===== src/rtl/fetch_pkg.sv =====
// fetch_pkg: shared types and constants for the instruction prefetch queue.
package fetch_pkg;

   typedef enum logic [1:0] {
      IDLE  = 2'd0,
      FETCH = 2'd1,
      FLUSH = 2'd2
   } fetch_state_t;

   localparam logic [31:0] PC_STEP         = 32'd4;
   localparam logic [31:0] WORD_ALIGN_MASK = 32'hFFFF_FFFC;

   // One buffered instruction together with the address it was fetched from.
   typedef struct packed {
      logic [31:0] pc;
      logic [31:0] instr;
   } fetch_entry_t;

   function automatic logic [31:0] align_pc(input logic [31:0] pc);
      return pc & WORD_ALIGN_MASK;
   endfunction

endpackage


===== src/rtl/fetch_fifo.sv =====
// fetch_fifo: DEPTH-entry circular buffer of (instr, pc) pairs.
// Pointers wrap naturally because DEPTH is a power of two; clear wins over push/pop.
module fetch_fifo
   import fetch_pkg::*;
#(
   parameter  int DEPTH = 4,
   localparam int PW    = $clog2(DEPTH),
   localparam int CW    = $clog2(DEPTH + 1)
) (
   input  logic          clk,
   input  logic          rst,
   input  logic          clear_i,
   input  logic          push_i,
   input  fetch_entry_t  wdata_i,
   input  logic          pop_i,
   output fetch_entry_t  rdata_o,
   output logic [CW-1:0] count_o,
   output logic          empty_o,
   output logic          full_o
);

   fetch_entry_t  mem_q [DEPTH];
   logic [PW-1:0] wptr_q, rptr_q;
   logic [CW-1:0] count_q;

   // Pointer and occupancy bookkeeping
   always_ff @(posedge clk) begin
      if (rst || clear_i) begin
         wptr_q  <= '0;
         rptr_q  <= '0;
         count_q <= '0;
      end else begin
         if (push_i) wptr_q <= wptr_q + 1'b1;
         if (pop_i)  rptr_q <= rptr_q + 1'b1;
         if (push_i && !pop_i)      count_q <= count_q + 1'b1;
         else if (!push_i && pop_i) count_q <= count_q - 1'b1;
      end
   end

   // Storage is not reset; the head is only observed while count is non-zero
   always_ff @(posedge clk) begin
      if (push_i && !clear_i) mem_q[wptr_q] <= wdata_i;
   end

   assign rdata_o = mem_q[rptr_q];
   assign count_o = count_q;
   assign empty_o = (count_q == '0);
   assign full_o  = (count_q == CW'(DEPTH));

endmodule


===== src/rtl/fetch_queue.sv =====
// fetch_queue: sequential instruction prefetcher with in-order response buffering
// and redirect flush. Optional macro FETCH_QUEUE_BYPASS_EN forwards a response
// straight to the core when the FIFO is empty (zero-latency path).
module fetch_queue
   import fetch_pkg::*;
#(
   parameter int          DEPTH    = 4,
   parameter logic [31:0] RESET_PC = 32'h0000_0000
) (
   input  logic        clk,
   input  logic        rst,
   output logic        imem_req_valid,
   output logic [31:0] imem_req_addr,
   input  logic        imem_req_ready,
   input  logic        imem_rsp_valid,
   input  logic [31:0] imem_rsp_data,
   output logic        instr_valid,
   output logic [31:0] instr,
   output logic [31:0] instr_pc,
   input  logic        instr_ready,
   input  logic        redirect_valid,
   input  logic [31:0] redirect_pc
);

   localparam int CW = $clog2(DEPTH + 1);

   fetch_state_t  state_q;
   logic [31:0]   fetch_pc_q, rsp_pc_q, target;
   logic [CW-1:0] inflight_q, discard_q, flush_left, count;
   logic [CW:0]   credit_used;
   logic          in_fetch, redirect_hit, req_fire, rsp_take;
   logic          push, pop, bypass, fifo_empty, fifo_full;
   fetch_entry_t  head, wdata;

   assign in_fetch     = (state_q == FETCH);
   assign redirect_hit = redirect_valid && (state_q != IDLE);
   assign target       = align_pc(redirect_pc);

   // Outstanding requests plus buffered entries never exceed DEPTH, so every
   // response always has a FIFO slot. Valid is combinational so that a redirect
   // withdraws a pending request in the same cycle.
   assign credit_used    = {1'b0, inflight_q} + {1'b0, count};
   assign imem_req_valid = in_fetch && !redirect_valid && (credit_used < (CW+1)'(DEPTH));
   assign imem_req_addr  = fetch_pc_q;
   assign req_fire       = imem_req_valid && imem_req_ready;

   // Responses only count as instructions in FETCH and outside a redirect cycle
   assign rsp_take = in_fetch && imem_rsp_valid && !redirect_valid;

`ifdef FETCH_QUEUE_BYPASS_EN
   assign bypass = rsp_take && fifo_empty;
`else
   assign bypass = 1'b0;
`endif

   assign instr_valid = !fifo_empty || bypass;
   assign instr       = bypass ? imem_rsp_data : (fifo_empty ? 32'h0 : head.instr);
   assign instr_pc    = bypass ? rsp_pc_q      : (fifo_empty ? 32'h0 : head.pc);

   assign pop   = !fifo_empty && instr_ready && !redirect_valid;
   assign push  = rsp_take && !(bypass && instr_ready);
   assign wdata = '{pc: rsp_pc_q, instr: imem_rsp_data};

   // Remaining responses to drop after this cycle while flushing
   assign flush_left = (imem_rsp_valid && discard_q != '0) ? discard_q - 1'b1 : discard_q;

   fetch_fifo #(.DEPTH(DEPTH)) u_fifo (
      .clk     (clk),
      .rst     (rst),
      .clear_i (redirect_hit),
      .push_i  (push),
      .wdata_i (wdata),
      .pop_i   (pop),
      .rdata_o (head),
      .count_o (count),
      .empty_o (fifo_empty),
      .full_o  (fifo_full)
   );

   // Fetch control FSM with outstanding/discard counters and PC tracking
   always_ff @(posedge clk) begin
      if (rst) begin
         state_q    <= IDLE;
         fetch_pc_q <= RESET_PC;
         rsp_pc_q   <= RESET_PC;
         inflight_q <= '0;
         discard_q  <= '0;
      end else begin
         if (redirect_hit) begin
            fetch_pc_q <= target;
            rsp_pc_q   <= target;
         end else begin
            if (req_fire) fetch_pc_q <= fetch_pc_q + PC_STEP;
            if (rsp_take) rsp_pc_q   <= rsp_pc_q + PC_STEP;
         end
         case (state_q)
            IDLE: state_q <= FETCH;
            FETCH: begin
               if (redirect_valid) begin
                  // A response arriving in the redirect cycle is already dropped
                  inflight_q <= '0;
                  discard_q  <= inflight_q - CW'(imem_rsp_valid);
                  if (inflight_q != '0) state_q <= FLUSH;
               end else if (req_fire && !imem_rsp_valid) begin
                  inflight_q <= inflight_q + 1'b1;
               end else if (!req_fire && imem_rsp_valid) begin
                  inflight_q <= inflight_q - 1'b1;
               end
            end
            FLUSH: begin
               discard_q <= flush_left;
               if (flush_left == '0) state_q <= FETCH;
            end
            default: state_q <= IDLE;
         endcase
      end
   end

   // Memory must not respond into a full FIFO
   assert property (@(posedge clk) disable iff (rst) !(push && fifo_full && !pop));

endmodule

===== config.mk =====
export PLATFORM = ihp-sg13g2
export DESIGN_NAME = fetch_queue
export DESIGN_NICKNAME = d
export VERILOG_FILES = /design/src/rtl/fetch_pkg.sv /design/src/rtl/fetch_fifo.sv /design/src/rtl/fetch_queue.sv
export SDC_FILE = /design/constraint.sdc
export NUM_CORES = 1
export LEC_CHECK = 0
export ABC_CLOCK_PERIOD_IN_PS = 1700
export BUFFER_PORTS_ARGS = -buffer_cell sg13g2_buf_2
export CELL_PAD_IN_SITES_DETAIL_PLACEMENT = 2
export CELL_PAD_IN_SITES_GLOBAL_PLACEMENT = 2
export CORE_MARGIN = 22
export CORE_UTILIZATION = 25
export CTS_CLUSTER_SIZE = 8
export DETAILED_ROUTE_END_ITERATION = 12
export GPL_ROUTABILITY_DRIVEN = 0
export PLACE_DENSITY_LB_ADDON = 0.1
export SYNTH_ARGS = -nofsm -noshare
export SYNTH_HDL_FRONTEND = slang
export SYNTH_HIERARCHICAL = 1
export SYNTH_SLANG_ARGS = --single-unit

===== constraint.sdc =====
create_clock -name clk -period 1.7 [get_ports clk]
set_input_delay 0.085 -clock clk [delete_from_list [all_inputs] [get_ports clk]]
set_output_delay 0.085 -clock clk [all_outputs]
set_load 0.1 [all_outputs]

## After elaboration in Yosys (flattened, before gate mapping)

Memories as Yosys holds them, arrays and structs flattened. A register that Yosys moved wholly into a read port is not among the register bits.
Cells that the tools add are included.

| cells by class | value |
|---|---|
| equal/unequal tests | 5 |
| magnitude comparators | 1 |
| $add $sub $neg | 11 |
| multiplexer cells | 22 |
| reduce and logical (&&, ||, !) cells | 37 |

Operator list:

| cell | number |
|---|---|
| 2-to-1 mux 32 bit | 6 |
| adder 32 x 3 -> 32 bit (second input constant) | 2 |
| 2-to-1 mux 3 bit | 7 |
| logical AND 1 bit | 14 |
| 2-to-1 mux 2 bit | 5 |
| nonzero test 2 bit | 5 |
| nonzero test 3 bit | 3 |
| subtractor 3 x 1 -> 3 bit (second input constant) | 3 |
| zero test 1 bit | 7 |
| adder 3 x 1 -> 3 bit (second input constant) | 2 |
| zero test 3 bit | 2 |
| case mux 2 bit (3 select lines) | 1 |
| case mux 3 bit (2 select lines) | 1 |
| adder 2 x 1 -> 2 bit (second input constant) | 2 |
| adder 3 x 3 -> 4 bit | 1 |
| < comparator 4 x 3 -> 1 bit (second input constant) | 1 |
| inequality test 2 bit (second input constant) | 2 |
| AND reduction 2 bit | 2 |
| AND reduction 3 bit | 1 |
| subtractor 3 x 1 -> 3 bit | 1 |
| equality test 2 x 1 -> 1 bit (second input constant) | 1 |
| equality test 2 bit (second input constant) | 1 |
| zero test 2 bit | 1 |
| 2-to-1 mux 1 bit | 2 |
| 3 further kinds | 3 |

| storage, ports and cells | value |
|---|---|
| memories | 1 |
| memory bits (writable) | 256 |
| flip-flop bits (word level) | 79 |
| input port bits | 70 |

Memory list:

| name | words | width | read ports | clocked after Yosys merged registers in | write ports | RTL line | text |
|---|---|---|---|---|---|---|---|
| u_fifo.mem_q | 4 | 64 | 1 | 1 | 1 | fetch_fifo.sv:22 | `fetch_entry_t mem_q [DEPTH];` |

## Longest topological paths before layout

Gate-level depths: netlist of run 1.

| depth | value |
|---|---|
| depth in word-level cells | 9 |
| gate-level depth with buffers | 11 |
| gate-level depth less buffers | 6 |

## By module

Netlist of run 1, hierarchy kept.

By module, submodules not included:

| module | times used | area an instance (um^2) | cells an instance |
|---|---|---|---|
| fetch_fifo | 1 | 22035.9 | 669 |
| fetch_queue | 1 | 8587.4 | 597 |

## Worst setup path before layout of run 1

OpenSTA, ideal clock, no wires.

| path | value |
|---|---|
| kind | reg2reg |
| start | reg fetch_pc_q[8], in the netlist imem_req_addr[8] |
| end | reg fetch_pc_q[27], in the netlist imem_req_addr[27] |
| buffers on the path | 2 |
| path slack | 0.061 ns |
| data arrival time | 1.514 ns |
| stages on the path, launching flop included | 8 |
| cells stage by stage | dfrbpq_1 -> and3_1 -> buf_8 -> nand4_1 -> buf_4 -> nor4_2 -> and4_1 -> nor3_2 |

| between the ends | value |
|---|---|
| word-level cells in the longest chain between the ends | 3 |

Ends and longest elaborated chain:

| item | RTL line | text |
|---|---|---|
| from (decl) | fetch_queue.sv:28 | `logic [31:0] fetch_pc_q, rsp_pc_q, target;` |
| from (signal assigned) | fetch_queue.sv:90 | `fetch_pc_q <= target;` |
| from (signal assigned) | fetch_queue.sv:93 | `if (req_fire) fetch_pc_q <= fetch_pc_q + PC_STEP;` |
| adder 32 x 3 -> 32 bit | fetch_queue.sv:93 |  |
| 2-to-1 mux 32 bit | fetch_queue.sv:93 |  |
| 2-to-1 mux 32 bit | fetch_queue.sv:89 | `if (redirect_hit) begin` |

Every way passes these cells. The select of a mux whose other input is x is not followed.
A chain may end at the register's enable or synchronous reset.

==> results of run 1 <==
==> final cells by class <==
type	count	area [um^2]	share of cell area
Clock buffer	58	2610	0.0649
Inverter	20	111	0.00275
Multi-Input combinational cell	814	12400	0.307
Sequential cell	333	16300	0.406
Tie cell	343	2490	0.0619
Timing Repair Buffer	393	6330	0.157
==> sequential cells by signal, indices dropped and copies added, names as in the netlist, named ones only <==
| name | flops |
|---|---|
| inflight_q | 3 |
| u_fifo/wptr_q | 2 |
| u_fifo/mem_q | 256 |
| u_fifo/count_o | 3 |
| rsp_pc_q | 30 |
| imem_req_addr | 30 |
| state_q | 2 |
| discard_q | 3 |
| u_fifo/rptr_q | 2 |
==> placed cells by master (no fill, tap or decap), types with 41 or more instances in the layout <==
master,n
nor2b_1,67
a21oi_1,58
dfrbpq_1,332
dlygate4sd3_1,41
tiehi,333
mux2_2,89
buf_1,114
mux2_1,178
buf_16,116
buf_2,130
mux4_1,64
==> power by group through the flow <==
stage          clock (W)  sequential [W]  combinational, W
2_1_floorplan          0          0.0119           0.00156
3_3_place_gp           0          0.0118           0.00253
3_5_place_dp           0          0.0118           0.00254
4_1_cts          0.00761          0.0118           0.00262
5_1_grt          0.00790          0.0118           0.00279
6_report         0.00745          0.0117           0.00260
==> worst min-delay path, delay by kind of cell <==
family / cells / cell delay (ns)
buf+inv: 1 / 0.05
compound gates: 2 / 0.14
==> timing repair <==
item / in CTS / in global routing
hold buffers: 41 / 0
setup buffers: 0 / 2
endpoints found under the setup margin: 33 / 72
gates resized for setup: 3 / 22
pin swaps: 0 / 2
hold endpoints to repair: 138 / 0
==> per-stage QoR <==
step | worst slack [ns] | std cells | hold WS, ns
3_3_place_gp | 0.0937 | 1860 | 0.271
3_5_place_dp | 0.0960 | 1860 | 0.275
5_1_grt | 0.00142 | 1961 | 0.0243
4_1_cts | 0.00254 | 1959 | 0.0138
6_report | 0.163 | 1961 | 0.0635
2_1_floorplan | 0.0613 | 1605 | 0.184
==> how the worst max path moves through the flow <==
stage,to,depth (start not counted)
2_1_floorplan,imem_req_addr[27]$_SDFFE_PP0P_,7
3_3_place_gp,rsp_pc_q[24]$_SDFFE_PP0P_,7
4_1_cts,instr[22],6
5_1_grt,imem_req_addr[17]$_SDFFE_PP0P_,6
6_report,instr_pc[7],5
3_5_place_dp,u_fifo/mem_q[3][36]$_DFFE_PP_,8
==> layer usage <==
| metal | routed length, um | vias to the layer above |
|---|---|---|
| Metal4 | 241 | 0 |
| Metal5 | 0 | - |
| Metal1 | - | 6003 |
| Metal2 | 36200 | 5114 |
| Metal3 | 33000 | 31 |
==> metrics.md, run 1 <==
| Metric | Value |
|---|---|
| Synth Instances | `1265` |
| Tot Pwr | `~0.022 W` |
| Hold path endpoint | `rsp_pc_q[21]$_SDFFE_PP0P_` |
| Die width | `394 um` |
| Critical path endpoint category | `primary output` |
| Cell Int Power | `0.0178 W` |
| TNS Setup | `0 ns` |
| Sequential power share | `0.539` |
| Top Family by Delay on Critical Path | `buffers and inverters` |
| Layout filler cell count | `7928` |
| Initial antenna violation count | `0` |
| Gate power share | `0.119` |
| Synth Warn # | `4` |
| Reg-to-reg slack, setup | `approximately 0.17 ns` |
| Area Growth Syn to Fin | `31.3%` |
| Most used routing layer | `Metal2` |
| Post-DP HPWL | `approximately 53 mm` |
| Wirelength, routed | `69.4 mm` |
| Slew headroom | `0.866` |
| Routed vias | `11100` |
| Final count of hold timing violations | `0` |
| Depth of the worst register-to-register path | `7` |
| Initial core utilization | `0.252` |
| Max-fanout violation count | `0` |
| Outcome | `complete, no violations` |
| Reg2reg end | `imem_req_addr[26]$_SDFFE_PP0P_` |
| Syn_area_per_cell | `24.2 um^2` |
| Worst-path maximum fanout | `7` |
| Area of the die | `155000 um^2` |
| Io pins | `168` |
| Critical path buffers and inverters | `3` |
| Dpl cell area | `36800 um^2` |
| Net Sw Frac | `0.185` |
| Minimum clock period | `around 1.5 ns` |
| TritonCTS buffer count | `slightly above 50` |
| Worst vdd ir | `7.29 mV` |
| Die Y | `~400 um` |
| Cell area after layout | `40200 um^2` |
| Largest net degree at the start of global routing | `9` |
| Vias in the first global route | `approximately 13000` |
| CTS Sinks | `333` |
| Drt wl/cell | `about 35 um` |
| Well Taps | `0` |
| Metal2 usage | `0.136` |
| # port buffers | `163` |
| DRT iter0 DRCs | `364` |
| GRT overflow | `0` |
| Share of cells above drive strength 1 | `0.208` |
| Clk_skew | `0.00703 ns` |
| CP Launch Type | `flop` |
| Insertion delay to the later sink of the worst-skew pair | `between 0.2 and 0.3 ns` |
| Antenna-violating nets left | `0` |
| Total global-route track usage | `0.0586` |
| Metal3 Usage GRT | `0.101` |
| Clk root buf | `buf_16` |
| Final nets | `around 2000` |
| Critical Path RT | `1.62 ns` |
| Worst hold path class | `in -> reg` |
| Final Setup Violations | `0` |
| Worst-Margin Slew | `~0.34 ns` |
| Crit-path slowest cell | `buf_1` |
| Drt drc | `0` |
| CP Class | `reg -> out` |
| Max-slew violation count | `0` |
| Clock share of power | `0.342` |
| Clock Path Buffers | `3` |
| Crit path DAT | `~1.5 ns` |
| Largest stage delay on the critical path | `0.23 ns` |
| Diodes inserted | `0` |
| CTS tree | `built` |
| Critical hold path startpoint | `redirect_pc[21]` |
| Pwr Density | `542 nW/um^2` |
| Post-layout util | `0.331` |
| Achievable Freq | `650 MHz` |
| First-pass GRT wire length | `103 mm` |
| CP cell instances | `buf_4 -> buf_1 -> mux4_1 -> nor2b_1 -> buf_16` |
| Core Region | `122000 um^2` |
| DR pass1 iterations | `4` |
| Grt Metal4 use | `0` |
| Net Sw Power | `0.00403 W` |
| RSZ-0062 raised after global routing | `false` |
| Final period util | `0.904` |
| Pleak | `5360 nW` |
| Post-synthesis cell area | `30600 um^2` |
| FF-to-FF Start | `state_q[1]$_SDFFE_PP0P_` |
| H-tree level count | `3` |
| Clk pin slew, worst setup/hold paths | `0.03 ns` |
| Hold Crit Depth | `3` |
| # Max-Cap Violations | `0` |
| Vias per Instance | `5.68` |
| Row Count | `92` |
No activity file was read; power rests on OpenSTA's default activity.
==> run 2, diff against run 1 <==
Settings changed: SETUP_SLACK_MARGIN from default to 0.2.
==> metrics.md, run 2 (synthesis gave the netlist of run 1 again) <==
| Metric | Value |
|---|---|
| Outcome | `complete, no violations (unchanged)` |
| Commonest cells after routing, fill and taps aside | `tiehi (333), dfrbpq_1 (316), mux2_1 (178) (was tiehi (333), dfrbpq_1 (332), mux2_1 (178))` |
| Max-slew violation count | `0 (unchanged)` |
| Final count of hold timing violations | `0 (unchanged)` |
| Insertion delay to the later sink of the worst-skew pair | `0.29 ns (about the same)` |
| CP cell instances | `o21ai_1 -> inv_1 -> nand2b_2 -> nor3_2 -> buf_1 -> buf_8 -> buf_8 -> mux2_2 (was buf_4 -> buf_1 -> mux4_1 -> nor2b_1 -> buf_16)` |
| Initial core utilization | `0.252 (unchanged)` |
| Final WS setup | `0.242 ns (was 0.163 ns)` |
| Register name with the most flops | `u_fifo/mem_q (unchanged)` |
| Worst-Margin Slew | `0.301 ns (was 0.337 ns)` |
| DRT iter0 DRCs | `298 (was 364)` |
| Slew headroom | `0.880 (was 0.866)` |
| Critical Path RT | `1.87 ns (was 1.62 ns)` |
| Minimum clock period | `1.46 ns (was 1.54 ns)` |
| Sequential power share | `0.536 (was 0.539)` |
| Gate power share | `0.125 (was 0.119)` |
| Final Setup Violations | `0 (unchanged)` |
| Vias in the first global route | `13200 (was 13100)` |
| Area of the die | `155000 um^2 (unchanged)` |
| Drt wl/cell | `35.6 um (was 35.4 um)` |
| First-pass GRT wire length | `104 mm (was 103 mm)` |
| Io pins | `168 (unchanged)` |
| H-tree level count | `3 (unchanged)` |
| Clock share of power | `0.339 (was 0.342)` |
| # Max-Cap Violations | `0 (unchanged)` |
| TNS Setup | `0 ns (unchanged)` |
| # port buffers | `163 (unchanged)` |
| Most used cell, CP | `buf_8` |
| Routed vias | `11200 (was 11100)` |
| Antenna-violating nets left | `0 (unchanged)` |
| Worst vdd ir | `6.58 mV (was 7.29 mV)` |
| CP Launch Type | `flop (unchanged)` |
| RSZ-0062 raised after global routing | `true (was false)` |
| Net Sw Power | `0.00405 W (was 0.00403 W)` |
| Pwr Density | `532 nW/um^2 (was 542 nW/um^2)` |
| Final nets | `2049 (was 2026)` |
| DR pass1 iterations | `4 (unchanged)` |
| Wirelength, routed | `70.6 mm (was 69.4 mm)` |
| Net Sw Frac | `0.184 (was 0.185)` |
| Crit-path slowest cell | `dfrbpq_1 (was buf_1)` |
| CP Class | `reg -> reg (was reg -> out)` |
| Area Growth Syn to Fin | `34.8% (was 31.3%)` |
| Core Region | `122000 um^2 (unchanged)` |
| Critical path endpoint category | `flop (was primary output)` |
| Max-fanout violation count | `0 (unchanged)` |
| Crit path DAT | `1.62 ns (was 1.45 ns)` |
| Setup WS pre-CTS | `-0.00812 ns (was 0.0960 ns)` |
| Row Count | `92 (unchanged)` |
| Commonest non-fill, non-tap cell in the layout | `tiehi (unchanged)` |
| Cell Int Power | `0.0179 W (was 0.0178 W)` |
| CTS Sinks | `333 (unchanged)` |
| Worst-path maximum fanout | `8 (was 7)` |
| Share of cells above drive strength 1 | `0.264 (was 0.208)` |
| Max reg flops | `256 (unchanged)` |
| Die width | `394 um (unchanged)` |
| Clk pin slew, worst setup/hold paths | `0.02 ns (was 0.03 ns)` |
| Total global-route track usage | `0.0591 (was 0.0586)` |
| Post-layout util | `0.340 (was 0.331)` |
| Clock Path Buffers | `3 (unchanged)` |
| Tot Pwr | `0.0219 W (was 0.0218 W)` |
| Drt drc | `0 (unchanged)` |
| Worst hold path class | `in -> reg (unchanged)` |
| Largest stage delay on the critical path | `0.22 ns (was 0.23 ns)` |
| TritonCTS buffer count | `51 (unchanged)` |
| Final period util | `0.858 (was 0.904)` |
| Vias per Instance | `5.66 (was 5.68)` |
| Die Y | `394 um (unchanged)` |
| CTS tree | `built (unchanged)` |
| Largest net degree at the start of global routing | `9 (unchanged)` |
| Diodes inserted | `0 (unchanged)` |
| Clk_skew | `0.00969 ns (was 0.00703 ns)` |
| Post-DP HPWL | `54.0 mm (was 53.4 mm)` |
| Clk root buf | `buf_16 (unchanged)` |
| Initial antenna violation count | `0 (unchanged)` |
| Well Taps | `0 (unchanged)` |
| Achievable Freq | `686 MHz (was 650 MHz)` |
| GRT overflow | `0 (unchanged)` |
| Pleak | `5320 nW (was 5360 nW)` |
## run 2: changes by cell type in the layout (fill, tap and decap cells not counted), moves of 3 or more
cell | before | now
buf_4 | 20 | 24
buf_16 | 116 | 121
nor2b_2 | 5 | 54
buf_8 | 30 | 56
nor4_1 | 21 | 18
dfrbpq_1 | 332 | 316
dfrbpq_2 | 1 | 17
nor4_2 | 6 | 9
nor2b_1 | 67 | 18
buf_1 | 114 | 93
buf_2 | 130 | 140
## run 2: path summary, 6_finish.rpt
path                                               startpoint                             to  slack, ns  cells after the start
worst max register to register        state_q[1]$_SDFFE_PP0P_  u_fifo/mem_q[0][39]$_DFFE_PP_       0.24                      8
worst min register to register  u_fifo/mem_q[1][17]$_DFFE_PP_  u_fifo/mem_q[1][17]$_DFFE_PP_       0.32                      1
worst min-delay path                           redirect_pc[3]       rsp_pc_q[3]$_SDFFE_PP0P_       0.07                      3
worst max-delay path                  state_q[1]$_SDFFE_PP0P_  u_fifo/mem_q[0][39]$_DFFE_PP_       0.24                      8
## run 2: final cells by class
type / count / area, um^2
tie: 343 / 2490
clock buffer: 58 / 2610
sequential: 333 / 16300
fill: 7911 / 80200
multi-input combinational: 814 / 12600
inverter: 20 / 114
timing repair buffer: 416 / 7150
## run 2: routing by layer
metal | vias to the layer above | GRT usage | routed length, um
Metal2 | 5176 | 0.137 | 36900
Metal5 | - | 0 | 0
Metal3 | 26 | 0.102 | 33600
Metal4 | 0 | 0 | 106
Metal1 | 6035 | - | -
## run 2: critical path, delay by kind of cell (launching register included)
family	cells	cell delay, ns
simple gates	2	0.37
compound gates	1	0.14
flops	1	0.22
buf+inv	4	0.42
mux	1	0.18
## run 2: metrics by stage
stage	hold slack [ns]	area [um^2]	std cells
2_1_floorplan	0.184	33100	1605
3_3_place_gp	0.305	36600	1842
3_5_place_dp	0.303	36600	1842
4_1_cts	0.0144	40300	1950
5_1_grt	0.0341	41300	1984
6_report	0.0700	41300	1984
## run 2: repair_timing
item / in CTS / in global routing
setup buffers: 10 / 34
gates resized for setup: 89 / 98
hold buffers: 40 / 0
pin swaps: 6 / 16
hold endpoints to repair: 140 / 0
setup endpoints to repair: 296 / 286
## run 2: power by group through the flow
stage | logic, W | registers, W | clock network (W)
after floorplan | 0.00156 | 0.0119 | 0
after global placement | 0.00250 | 0.0118 | 0
after detailed placement | 0.00252 | 0.0119 | 0
after CTS | 0.00269 | 0.0118 | 0.00763
after global routing | 0.00295 | 0.0118 | 0.00795
final | 0.00275 | 0.0118 | 0.00744
==> run 3, diff against run 2 <==
Settings changed: CELL_PAD_IN_SITES_DETAIL_PLACEMENT 2 to 1, CELL_PAD_IN_SITES_GLOBAL_PLACEMENT 2 to 1.
==> metrics.md, run 3 (synthesis gave the netlist of run 1 again) <==
| Metric | Value |
|---|---|
| Well Taps | `0 (unchanged)` |
| Drt drc | `0 (unchanged)` |
| Final WS setup | `0.254 ns (was 0.242 ns)` |
| # Max-Cap Violations | `0 (unchanged)` |
| Slew headroom | `0.841 (was 0.880)` |
| Final Setup Violations | `0 (unchanged)` |
| Clk_skew | `0.00708 ns (was 0.00969 ns)` |
| Worst-Margin Slew | `0.398 ns (was 0.301 ns)` |
| Metal3 routed WL | `33.8 mm (was 33.6 mm)` |
| Metal2 wire length | `35.1 mm (was 36.9 mm)` |
| Net Sw Frac | `0.185 (was 0.184)` |
| Max-fanout violation count | `0 (unchanged)` |
| Crit-path slowest cell | `dfrbpq_2 (was dfrbpq_1)` |
| Total global-route track usage | `0.0578 (was 0.0591)` |
| Clock Path Buffers | `3 (unchanged)` |
| CP Launch Type | `flop (unchanged)` |
| Worst-path maximum fanout | `8 (unchanged)` |
| Diodes inserted | `0 (unchanged)` |
| Tot Pwr | `0.0220 W (was 0.0219 W)` |
| Drt wl/cell | `34.2 um (was 35.6 um)` |
| GRT overflow | `0 (unchanged)` |
| Top sig layer | `Metal4 (unchanged)` |
| Worst vdd ir | `8.84 mV (was 6.58 mV)` |
| Gate power share | `0.126 (was 0.125)` |
| Io pins | `168 (unchanged)` |
| Initial core utilization | `0.252 (unchanged)` |
| Minimum clock period | `1.45 ns (was 1.46 ns)` |
| Net Sw Power | `0.00406 W (was 0.00405 W)` |
| Crit path DAT | `1.61 ns (was 1.62 ns)` |
| DR WL Metal4 | `55 um (was 106 um)` |
| Core Region | `122000 um^2 (unchanged)` |
| Die Y | `394 um (unchanged)` |
| FF/Latch Area | `16400 um^2 (was 16300 um^2)` |
| Multi-input gate area | `12600 um^2 (about the same)` |
| Vias per Instance | `5.61 (was 5.66)` |
| Commonest non-fill, non-tap cell in the layout | `tiehi (unchanged)` |
| Final nets | `2082 (was 2049)` |
| Setup WS pre-CTS | `0.0570 ns (was -0.00812 ns)` |
| Final count of hold timing violations | `0 (unchanged)` |
| DR pass1 iterations | `4 (unchanged)` |
| Wirelength, routed | `68.9 mm (was 70.6 mm)` |
| Final period util | `0.850 (was 0.858)` |
| Sequential power share | `0.535 (was 0.536)` |
| Pwr Density | `519 nW/um^2 (was 532 nW/um^2)` |
| Area of the die | `155000 um^2 (unchanged)` |
| Max reg flops | `256 (unchanged)` |
| Worst hold path class | `in -> reg (unchanged)` |
| Achievable Freq | `692 MHz (was 686 MHz)` |
| Routed vias | `11300 (was 11200)` |
| Max-slew violation count | `0 (unchanged)` |
| # port buffers | `163 (unchanged)` |
| Outcome | `complete, no violations (unchanged)` |
| Clock share of power | `0.339 (about the same)` |
| Post-DP HPWL | `51.9 mm (was 54.0 mm)` |
| Die width | `394 um (unchanged)` |
| Pleak | `5200 nW (was 5320 nW)` |
| Critical Path RT | `1.87 ns (about the same)` |
| Antenna-violating nets left | `0 (unchanged)` |
| Layout filler cell count | `7968 (was 7911)` |
| Commonest cells after routing, fill and taps aside | `tiehi (333), dfrbpq_1 (311), mux2_1 (178) (was tiehi (333), dfrbpq_1 (316), mux2_1 (178))` |
| Register name with the most flops | `u_fifo/mem_q (unchanged)` |
| Cell Int Power | `0.0179 W (about the same)` |
| CTS Sinks | `333 (unchanged)` |
| H-tree level count | `3 (unchanged)` |
| Insertion delay to the later sink of the worst-skew pair | `0.29 ns (about the same)` |
| CP Class | `reg -> reg (unchanged)` |
| Vias in the first global route | `12900 (was 13200)` |
| Initial antenna violation count | `0 (unchanged)` |
| DRT iter0 DRCs | `334 (was 298)` |
| CP cell instances | `buf_1 -> o21ai_1 -> inv_1 -> nand2b_2 -> nor3_2 -> buf_8 -> buf_16 -> buf_16 -> buf_2 -> mux2_1 (was o21ai_1 -> inv_1 -> nand2b_2 -> nor3_2 -> buf_1 -> buf_8 -> buf_8 -> mux2_2)` |
| Most used cell, CP | `buf_16 (was buf_8)` |
| Area Growth Syn to Fin | `38.5% (was 34.8%)` |
| Critical path endpoint category | `flop (unchanged)` |
| Largest stage delay on the critical path | `0.18 ns (was 0.22 ns)` |
| RSZ-0062 raised after global routing | `true (unchanged)` |
| CTS tree | `built (unchanged)` |
| Row Count | `92 (unchanged)` |
| Share of cells above drive strength 1 | `0.267 (was 0.264)` |
| Clk pin slew, worst setup/hold paths | `0.03 ns (was 0.02 ns)` |
| Clk root buf | `buf_16 (unchanged)` |
| TritonCTS buffer count | `51 (unchanged)` |
| Largest net degree at the start of global routing | `9 (unchanged)` |
| First-pass GRT wire length | `102 mm (was 104 mm)` |
| TNS Setup | `0 ns (unchanged)` |
-- run 3: cell types whose count changed in the layout (fill, tap and decap cells not counted), sizes merged --
cell         delta
dlygate4sd3     +2
buf            +31
-- run 3: through the flow --
stage,hold slack (ns),util,cell area [um^2],std cells
2_1_floorplan,0.184,-,33100,1605
3_3_place_gp,0.293,0.304,36900,1840
3_5_place_dp,0.296,0.304,36900,1840
4_1_cts,0.0144,0.334,40600,1948
5_1_grt,0.0236,0.349,42400,2017
6_report,0.0634,0.349,42400,2017
-- run 3: timing repair --
| action | 4_1_cts | 5_1_grt |
|---|---|---|
| setup buffers | 8 | 69 |
| setup endpoints to repair | 274 | 298 |
| endpoints found under the hold margin | 142 | 0 |
| pin swaps | 6 | 14 |
| resized for setup | 92 | 132 |
| hold buffers | 42 | 0 |
-- run 3: final cells by class --
class | count | area share
repair buffers | 449 | 0.194
flip-flops and latches | 333 | 0.386
tie cells | 343 | 0.0587
inverters | 20 | 0.00261
multi-input cells | 814 | 0.297
clock buffers | 58 | 0.0615
-- run 3: worst paths after layout --
| path | start | endpoint | slack (ns) | depth (start not counted) |
|---|---|---|---|---|
| worst max-delay path | state_q[0]$_SDFFE_PP0P_ | u_fifo/mem_q[2][16]$_DFFE_PP_ | 0.25 | 10 |
| worst min-delay path | redirect_pc[26] | imem_req_addr[26]$_SDFFE_PP0P_ | 0.06 | 3 |
| worst max register to register | state_q[0]$_SDFFE_PP0P_ | u_fifo/mem_q[2][16]$_DFFE_PP_ | 0.25 | 10 |
| worst min register to register | u_fifo/mem_q[1][27]$_DFFE_PP_ | u_fifo/mem_q[1][27]$_DFFE_PP_ | 0.31 | 1 |
-- run 3: worst max-delay path, delay by kind of cell, from the launching register on --
kind,cells,cell delay [ns]
and+or+nand+nor,2,0.34
DFF,1,0.18
muxes,1,0.15
AOI/OAI and AO/OA,1,0.12
buffers and inverters,6,0.53
-- run 3: metal layers --
metal | GRT usage | vias to the layer above
Metal5 | 0 | -
Metal4 | 0 | 0
Metal2 | 0.130 | 5178
Metal3 | 0.103 | 17
Metal1 | - | 6120
-- run 3: power groups by stage --
stage               registers, W  clock network (W)  logic (W)
floorplan                 0.0119                  0    0.00156
global placement          0.0118                  0    0.00253
detailed placement        0.0119                  0    0.00253
CTS                       0.0118            0.00763    0.00272
global route              0.0118            0.00793    0.00296
finish                    0.0118            0.00746    0.00277
